[src/rtl/oam_dma_arbiter.sv]
`default_nettype none
// ============================================================================
//  Module      : oam_dma_arbiter
//  Description : Sprite DMA engine. It stalls the CPU, copies one 256-byte
//                page to the PPU OAM data port and decodes device selects.
//  Revision    : 1.0 - initial release
// ============================================================================
module oam_dma_arbiter #(
    parameter logic [15:0] DMA_TRIGGER_ADDR = 16'h4014,
    parameter logic [15:0] OAM_DATA_ADDR    = 16'h2004
) (
    input  logic        clk,
    input  logic        reset,
    input  logic [15:0] cpuAddr,
    input  logic        cpuRW,
    input  logic [7:0]  cpuDataOut,
    input  logic [7:0]  busData,
    output logic        cpuRdy,
    output logic [15:0] busAddr,
    output logic        busRW,
    output logic [7:0]  busDataOut,
    output logic        ppuEnable,
    output logic        controller1Enable,
    output logic        controller2Enable,
    output logic        sramEnable,
    output logic        cartridgeEnable,
    output logic        dmaActive
);

    typedef enum logic [2:0] {
        ST_IDLE  = 3'd0,
        ST_HALT  = 3'd1,
        ST_ALIGN = 3'd2,
        ST_READ  = 3'd3,
        ST_WRITE = 3'd4
    } stateType;

    stateType   r_state;
    logic       r_parity;
    logic [7:0] r_page;
    logic [7:0] r_counter;
    logic [7:0] r_byte;

    logic       w_trigger;
    logic       w_busIdle;

    assign w_trigger = (cpuRW == 1'b0) && (cpuAddr == DMA_TRIGGER_ADDR);

    // The trigger is only looked at in IDLE, so a write during a DMA is ignored.
    always_ff @(posedge clk) begin
        if (reset) begin
            r_state   <= ST_IDLE;
            r_parity  <= 1'b0;
            r_page    <= 8'h00;
            r_counter <= 8'h00;
            r_byte    <= 8'h00;
        end else begin
            r_parity <= ~r_parity;
            case (r_state)
                ST_IDLE: begin
                    if (w_trigger) begin
                        r_state   <= ST_HALT;
                        r_page    <= cpuDataOut;
                        r_counter <= 8'h00;
                    end
                end
                // Parity 1 here means the next cycle is parity 0, a legal read slot.
                ST_HALT:  r_state <= r_parity ? ST_READ : ST_ALIGN;
                ST_ALIGN: r_state <= ST_READ;
                ST_READ: begin
                    r_byte  <= busData;
                    r_state <= ST_WRITE;
                end
                ST_WRITE: begin
                    if (r_counter == 8'hFF) begin
                        r_state <= ST_IDLE;
                    end else begin
                        r_counter <= r_counter + 8'd1;
                        r_state   <= ST_READ;
                    end
                end
                default: r_state <= ST_IDLE;
            endcase
        end
    end

    assign cpuRdy    = (r_state == ST_IDLE);
    assign dmaActive = (r_state != ST_IDLE);

    always_comb begin
        busAddr    = cpuAddr;
        busRW      = cpuRW;
        busDataOut = cpuDataOut;
        w_busIdle  = 1'b0;
        case (r_state)
            ST_HALT, ST_ALIGN: begin
                busRW     = 1'b1;
                w_busIdle = 1'b1;
            end
            ST_READ: begin
                busAddr = {r_page, r_counter};
                busRW   = 1'b1;
            end
            ST_WRITE: begin
                busAddr    = OAM_DATA_ADDR;
                busRW      = 1'b0;
                busDataOut = r_byte;
            end
            default: ;
        endcase
    end

    // Priority chain keeps the selects mutually exclusive.
    always_comb begin
        ppuEnable         = 1'b1;
        controller1Enable = 1'b1;
        controller2Enable = 1'b1;
        sramEnable        = 1'b1;
        cartridgeEnable   = 1'b1;
        if (!w_busIdle) begin
            if (busAddr <= 16'h1FFF) begin
                sramEnable = 1'b0;
            end else if (busAddr <= 16'h3FFF) begin
                ppuEnable = 1'b0;
            end else if ((busAddr == 16'h4016) && busRW) begin
                controller1Enable = 1'b0;
            end else if ((busAddr == 16'h4017) && busRW) begin
                controller2Enable = 1'b0;
            end else if (busAddr >= 16'h4020) begin
                cartridgeEnable = 1'b0;
            end
        end
    end

endmodule
`default_nettype wire

[config.mk]
export PLATFORM = asap7
export DESIGN_NAME = oam_dma_arbiter
export DESIGN_NICKNAME = d
export VERILOG_FILES = /design/src/rtl/oam_dma_arbiter.sv
export SDC_FILE = /design/constraint.sdc
export NUM_CORES = 1
export LEC_CHECK = 0
export ABC_AREA = 1
export BUFFER_PORTS_ARGS = -buffer_cell BUFx2_ASAP7_75t_R
export CAP_MARGIN = 25
export CELL_PAD_IN_SITES_DETAIL_PLACEMENT = 1
export CELL_PAD_IN_SITES_GLOBAL_PLACEMENT = 1
export CORE_UTILIZATION = 30
export CORNER = TC
export CTS_BUF_LIST = BUFx8_ASAP7_75t_R
export DETAILED_ROUTE_END_ITERATION = 8
export HOLD_SLACK_MARGIN = 2.0
export PLACE_DENSITY_LB_ADDON = 0.1
export SYNTH_ARGS = -nofsm -noshare
export SYNTH_HDL_FRONTEND = slang
export SYNTH_SLANG_ARGS = --single-unit
[constraint.sdc]
# times in ps, capacitances in fF
create_clock -name clk -period 380 [get_ports clk]
set_input_delay 95 -clock clk [delete_from_list [all_inputs] [get_ports clk]]
set_output_delay 95 -clock clk [all_outputs]
set_load 1 [all_outputs]
==> results of run 1 <==
==> cells in the final DEF, fill, tap and decap left out <==
| cell | count |
|---|---|
| BUFx2 | 58 |
| BUFx3 | 28 |
| DFFHQNx1 | 28 |
| NAND2x1 | 27 |
| INVx1 | 26 |
| NOR2x1 | 26 |
| AOI21x1 | 25 |
| OAI21x1 | 22 |
| NAND3x1 | 11 |
| OA21x2 | 11 |
| AO21x1 | 10 |
| OA211x2 | 9 |
| BUFx6f | 7 |
| NOR3x1 | 6 |
| NOR2x2 | 5 |
| INVx3 | 3 |
| INVx2 | 3 |
| AND2x2 | 3 |
| OR3x1 | 3 |
| XOR2x2 | 3 |
| BUFx8 | 3 |
| NAND2x2 | 2 |
| AND3x2 | 2 |
| OR2x2 | 2 |
| INVx4 | 1 |
| AOI22x1 | 1 |
| AO22x2 | 1 |
| CKINVDCx8 | 1 |
| AO21x2 | 1 |
| AND3x1 | 1 |
| AOI211x1 | 1 |
==> sequential cells by signal, summed over array words and instances (netlist names) <==
signal     flops
r_parity       1
r_page         8
r_counter      8
r_state        3
r_byte         8
==> repair_timing <==
action                                  4_1_cts  5_1_grt
setup buffers                                 3        7
endpoints found under the setup margin       14       17
pin swaps                                     5        5
gates cloned                                  0        0
resized for setup                            17       13
==> metal layers <==
| metal | wire length, um | vias to the layer above |
|---|---|---|
| M7 | 0 | - |
| M6 | 0 | 0 |
| M5 | 30 | 0 |
| M4 | 46 | 31 |
| M3 | 338 | 75 |
| M2 | 285 | 1139 |
| M1 | - | 975 |
==> power groups by stage <==
stage                     logic (mW)  clock network, mW  registers (mW)
after floorplan               0.0316                  0          0.0957
after global placement        0.0543                  0          0.0955
after detailed placement      0.0544                  0          0.0955
after CTS                     0.0574             0.0582          0.0919
after global routing          0.0628             0.0601          0.0920
final                         0.0592             0.0566          0.0920
==> metrics by stage <==
step                setup TNS [ps]  worst slack (ps)  util (%)  std cells
floorplan                        0             17.97         -        245
global placement                 0             6.436     38.43        388
detailed placement               0             1.987     38.43        388
CTS                         -274.1            -42.15     39.75        395
global route                -281.9            -52.38     41.00        402
finish                      -182.2            -37.18     41.00        402
==> critical path: cells and delay by family, from the launching register on <==
kind	cells	cell delay [ps]
and+or+nand+nor	6	116
DFF	1	73
buffers and inverters	3	62
AOI/OAI and AO/OA	2	22
==> final cells by class <==
type	count	share of cell area, %
clock buffers	3	1.333
clock inverters	1	0.1851
inverters	33	4.739
multi-input cells	172	48.13
flip-flops and latches	28	20.73
well taps	72	5.331
repair buffers	93	19.55
==> cells by family after synthesis <==
kind of cell	share of synthesized area [%]
AOI/OAI and AO/OA	30.61
buffers and inverters	9.203
DFF	27.56
and+or+nand+nor	31.00
xor gates and xnor gates	1.624
==> final timing paths <==
path                                 from                     end  slack, ps  depth (start not counted)
hold reg to reg       r_parity$_SDFF_PP0_     r_parity$_SDFF_PP0_         59                          2
setup reg to reg  r_state[2]$_SDFFE_PP0P_  r_page[2]$_SDFFE_PP0P_         95                          8
setup / recovery  r_state[0]$_SDFFE_PP0P_       controller2Enable        -37                         11
hold / removal        r_parity$_SDFF_PP0_     r_parity$_SDFF_PP0_         59                          2
==> metrics.yaml, run 1 <==
floorplan:
  rows: 36
  io_pins: 67
  die_area_um2: 142.5
  die_h_um: 11.94
  core_area_um2: 96.05
  initial_core_util_pct: 30.84
  die_w_um: 11.94
synth:
  syn_avg_cell_area_um2: 0.1209
  ys_seq_elements: 28
  post-synth-top-area-cell: "DFFHQNx1"
  synthesis.nets: 280
  syn_area_um2: 29.63
  synthTopCellsByArea: "DFFHQNx1 (28%), AOI21x1 (9.8%), OAI21x1 (8.7%)"
  async_flop_share_pct: 0
  syn_inst: 245
  synth_top_cells_by_count: "INVx1 (29), DFFHQNx1 (28), NAND2x1 (28), NOR2x1 (28), AOI21x1 (25)"
  ys_warn_count: 1
  synth-seq-area-share_pct: 27.56
  synth_cell_type_count: 29
  netlist.area_leader.share_pct: 27.56
  synth.most_common_cell: "INVx1"
  ys_dominant_reg_cell: "DFFHQNx1"
global_route:
  use_m3_pct: 12.96
  grt_util_m2_pct: 13.45
  use_m4_pct: 1.496
  grt_pass1_vias: 2345
  grt_use_total_pct: 6.189
  grt-busiest-layer: "M2"
  grt_max_degree: 20
  grt_first_pass_wirelength_um: 1117
  grt_overflow: 0
worst_setup_path:
  worstSetupEndpointType: "primary output"
  start_kind: "register"
  crit_chain: "NOR2x2 -> BUFx6f -> NOR2x2 -> BUFx6f -> OAI21x1 -> OAI21x1 -> NOR3x1 -> NAND2x1 -> NOR2x1 -> NAND2x1 -> BUFx3"
  cp_slowest_cell: "DFFHQNx1"
  worstSetupPathType: "register to primary output"
  crit_fanout: 5
  crit_arrival_ps: 322
  cp.required_ps: 285
  slowest_delay_ps: 73
power_and_ir_drop:
  p_int_mw: 0.1477
  p_clk_share_pct: 27.3
  p_leak_nw: 36.70
  pwr-share-seq_pct: 44.3
  power.switching_mw: 0.06006
  power.density_mw_per_mm2: 5276
  power_mw: 0.2078
  netSwitchingFraction_pct: 28.91
  peakVddDrop_mv: 1.971
  combPwrFrac_pct: 28.5
timing:
  setup-violations-final: 6
  fin_skew_ps: 1.780
  final-hold-violation-count: 0
  grt_setup_unrepaired: "yes"
  maxSlewHeadroom_pct: 65.21
  fmax_mhz: 2397
  finalCritPeriodShare_pct: 109.8
  finalCriticalPeriod_ps: 417.2
  tightestPinTransition_ps: 111.3
  fin_ws_ps: -37.18
  slew_violations: 0
  holdWs_ps: 59.00
clock_tree:
  cts_tree: "built"
  clkTransAtPathRegs_ps: 19
  ctsLongestPathBuffers: 2
  clk_latency_ps: 46
  clockRootBuffer: "BUFx8"
  htreeDepth: 1
  ctsHoldBuffers: 0
  cts-buffers-inserted: 3
  clkSinkCount: 28
placed_design:
  place_congestion: 0.5084
  placed_cell_area_um2: 36.92
  io_buffers: 66
  dp_hpwl_um: 606.4
final_layout:
  layout-drive-gt1-share_pct: 43.33
  nets: 366
  multi_input_area_um2: 18.95
  seq_area_um2: 8.165
  fin_area_um2: 39.38
  n_antenna_cell: 0
  nFillCells: 656
  area_growth_pct: 32.92
routing:
  vias: 2220
  drt_iter0_drc: 29
  via_per_inst: 5.522
  drt-pass1-iter-count: 3
  wire_per_inst_um: 1.741
  drcViolationCount: 0
  wirelength_um: 700
  ant_nets: 0
hold_path:
  holdCritPathClass: "register to register"
outcome:
  violations: "setup timing"
  status: "finished with violations"
job:
  drv_cap: 0
No activity file was read; power rests on OpenSTA's default activity.
==> run 2, diff against run 1 <==
--- a/config.mk
+++ b/config.mk
@@ -6,7 +6,6 @@
 export NUM_CORES = 1
 export LEC_CHECK = 0
 export ABC_AREA = 1
-export BUFFER_PORTS_ARGS = -buffer_cell BUFx2_ASAP7_75t_R
 export CAP_MARGIN = 25
 export CELL_PAD_IN_SITES_DETAIL_PLACEMENT = 1
 export CELL_PAD_IN_SITES_GLOBAL_PLACEMENT = 1
@@ -14,6 +13,7 @@
 export CORNER = TC
 export CTS_BUF_LIST = BUFx8_ASAP7_75t_R
 export DETAILED_ROUTE_END_ITERATION = 8
+export DONT_BUFFER_PORTS = 1
 export HOLD_SLACK_MARGIN = 2.0
 export PLACE_DENSITY_LB_ADDON = 0.1
 export SYNTH_ARGS = -nofsm -noshare
==> run 2 against run 1 <==
Compared with the run above: the flow still finishes with violations (setup timing); worst hold slack got worse by 16 ps; register-to-register slack got worse by 8 ps; global-route usage barely moved; via count fell by 5.6%; critical path depth fell by 2; sequential power fell by 0.9%; sequential share of layout area rose by 3.0 points.
==> metrics.yaml, run 2 (synthesis results as in run 1) <==
outcome:
  status: "finished with violations"
  violations: "setup timing"
timing:
  finalCritPeriodShare_pct: 104.5
  fin_ws_ps: -16.98
  maxSlewHeadroom_pct: 68.57
  grt_setup_unrepaired: "yes"
  fmax_mhz: 2519
  final-hold-violation-count: 0
  fin_skew_ps: 1.860
  setup-violations-final: 5
  tightestPinTransition_ps: 100.6
  finalCriticalPeriod_ps: 397.0
  slew_violations: 0
worst_setup_path:
  path_buf_inv: 2
  worstSetupEndpointType: "primary output"
  slowest_delay_ps: 64
  crit_fanout: 5
  start_kind: "register"
  crit_chain: "BUFx3 -> AOI21x1 -> BUFx6f -> OAI21x1 -> OAI21x1 -> NOR2x1 -> NAND3x1 -> NOR2x1 -> NAND2x1"
  worstSetupPathType: "register to primary output"
  path_delay_family: "simple AND/OR/NAND/NOR gates"
  crit_arrival_ps: 302
  cp.required_ps: 285
  cp_slowest_cell: "DFFHQNx1"
routing:
  wirelength_um: 704
  wirelength_m2_um: 280
  drt-pass1-iter-count: 3
  wl_m3_um: 308
  routed-wl-m4_um: 79
  maxUsedRoutingLayer: "M5"
  drcViolationCount: 0
  via_per_inst: 6.162
  drt_iter0_drc: 13
  wire_per_inst_um: 2.071
  vias: 2095
  ant_nets: 0
floorplan:
  core_area_um2: 96.05
  die_area_um2: 142.5
  die_h_um: 11.94
  initial_core_util_pct: 30.84
  die_w_um: 11.94
  rows: 36
  io_pins: 67
clock_tree:
  clkSinkCount: 28
  cts_tree: "built"
  clockRootBuffer: "BUFx8"
  htreeDepth: 1
  clk_latency_ps: 47
  ctsLongestPathBuffers: 2
  cts-buffers-inserted: 3
  ctsHoldBuffers: 0
  clkTransAtPathRegs_ps: 21
hold_path:
  holdCritPathClass: "input pin to register"
job:
  drv_cap: 0
final_layout:
  n_antenna_cell: 0
  seq_area_um2: 8.179
  multi_input_area_um2: 18.92
  nets: 304
  layout-drive-gt1-share_pct: 28.36
  area_growth_pct: 16.53
  nFillCells: 577
  fin_area_um2: 34.53
  fin_util_pct: 35.94
  final_common_cell: "INVx1"
  reg_top3: "r_byte x8, r_counter x8, r_page x8"
  final_cell_mix: "INVx1 (29), NAND2x1 (28), NOR2x1 (27), DFFHQNx1 (27), AOI21x1 (25)"
global_route:
  grt_use_total_pct: 6.146
  grt_first_pass_wirelength_um: 1079
  grt_pass1_vias: 2092
  grt_overflow: 0
  grt_max_degree: 20
power_and_ir_drop:
  power_mw: 0.1890
  power.density_mw_per_mm2: 5474
  p_leak_nw: 31.89
  peakVddDrop_mv: 1.967
placed_design:
  place_congestion: 0.5128
  io_buffers: 0
  placed_cell_area_um2: 32.02
  dp_hpwl_um: 564.1
  dp_slack_ps: 16.14
## run 2: cell types whose count changed in the layout (fill, tap and decap cells not counted), sizes merged
cell	change
CKINVDC	-1
INV	+1
BUF	-62
## run 2: path summary, 6_finish.rpt
path / start / to / slack (ps) / depth (start not counted)
worst min register to register: r_parity$_SDFF_PP0_ / r_parity$_SDFF_PP0_ / 60 / 2
worst min-delay path: reset / r_counter[4]$_SDFFE_PP0P_ / 43 / 1
worst max register to register: r_state[0]$_SDFFE_PP0P_ / r_page[0]$_SDFFE_PP0P_ / 87 / 8
worst max-delay path: r_state[0]$_SDFFE_PP0P_ / controller1Enable / -17 / 9
## run 2: routing by layer
| metal | global-route usage (%) | vias up |
|---|---|---|
| M1 | - | 851 |
| M2 | 13.46 | 1110 |
| M3 | 11.73 | 101 |
| M4 | 2.646 | 33 |
| M5 | 2.353 | 0 |
| M6 | 0 | 0 |
| M7 | 0 | - |
## run 2: worst register-to-register path: stages, from the launching register on
cell	delay (ps)
DFFHQNx1	64
BUFx3	30
AND3x2	38
INVx3	12
NOR3x1	30
INVx1	20
BUFx3	38
AOI21x1	29
OA21x2	24
## run 2: repair_timing
action / in CTS / in global routing
gates cloned: 1 / 0
setup buffers: 14 / 0
pin swaps: 5 / 4
setup endpoints to repair: 14 / 10
gates resized for setup: 11 / 1
## run 2: area by class of cell
cell class / count / share of cell area, %
inverters: 33 / 4.645
clock buffers: 3 / 1.520
flip-flops and latches: 28 / 23.69
clock inverters: 1 / 0.2111
multi-input cells: 172 / 54.81
repair buffers: 31 / 9.037
well taps: 72 / 6.081
## run 2: per-stage QoR
step                      TNS [ps]  hold slack [ps]  instances
after CTS                   -81.30            39.94        340
final                       -59.91            42.96        340
after floorplan                  0            56.87        245
after global routing        -123.8            40.85        340
after detailed placement         0            59.98        321
after global placement           0            59.95        321
## run 2: report_power, final
part / internal [mW] / switching (mW)
Sequential: 0.0896 / 0.00152
Clock: 0.0282 / 0.0298
Combinational: 0.0171 / 0.0228
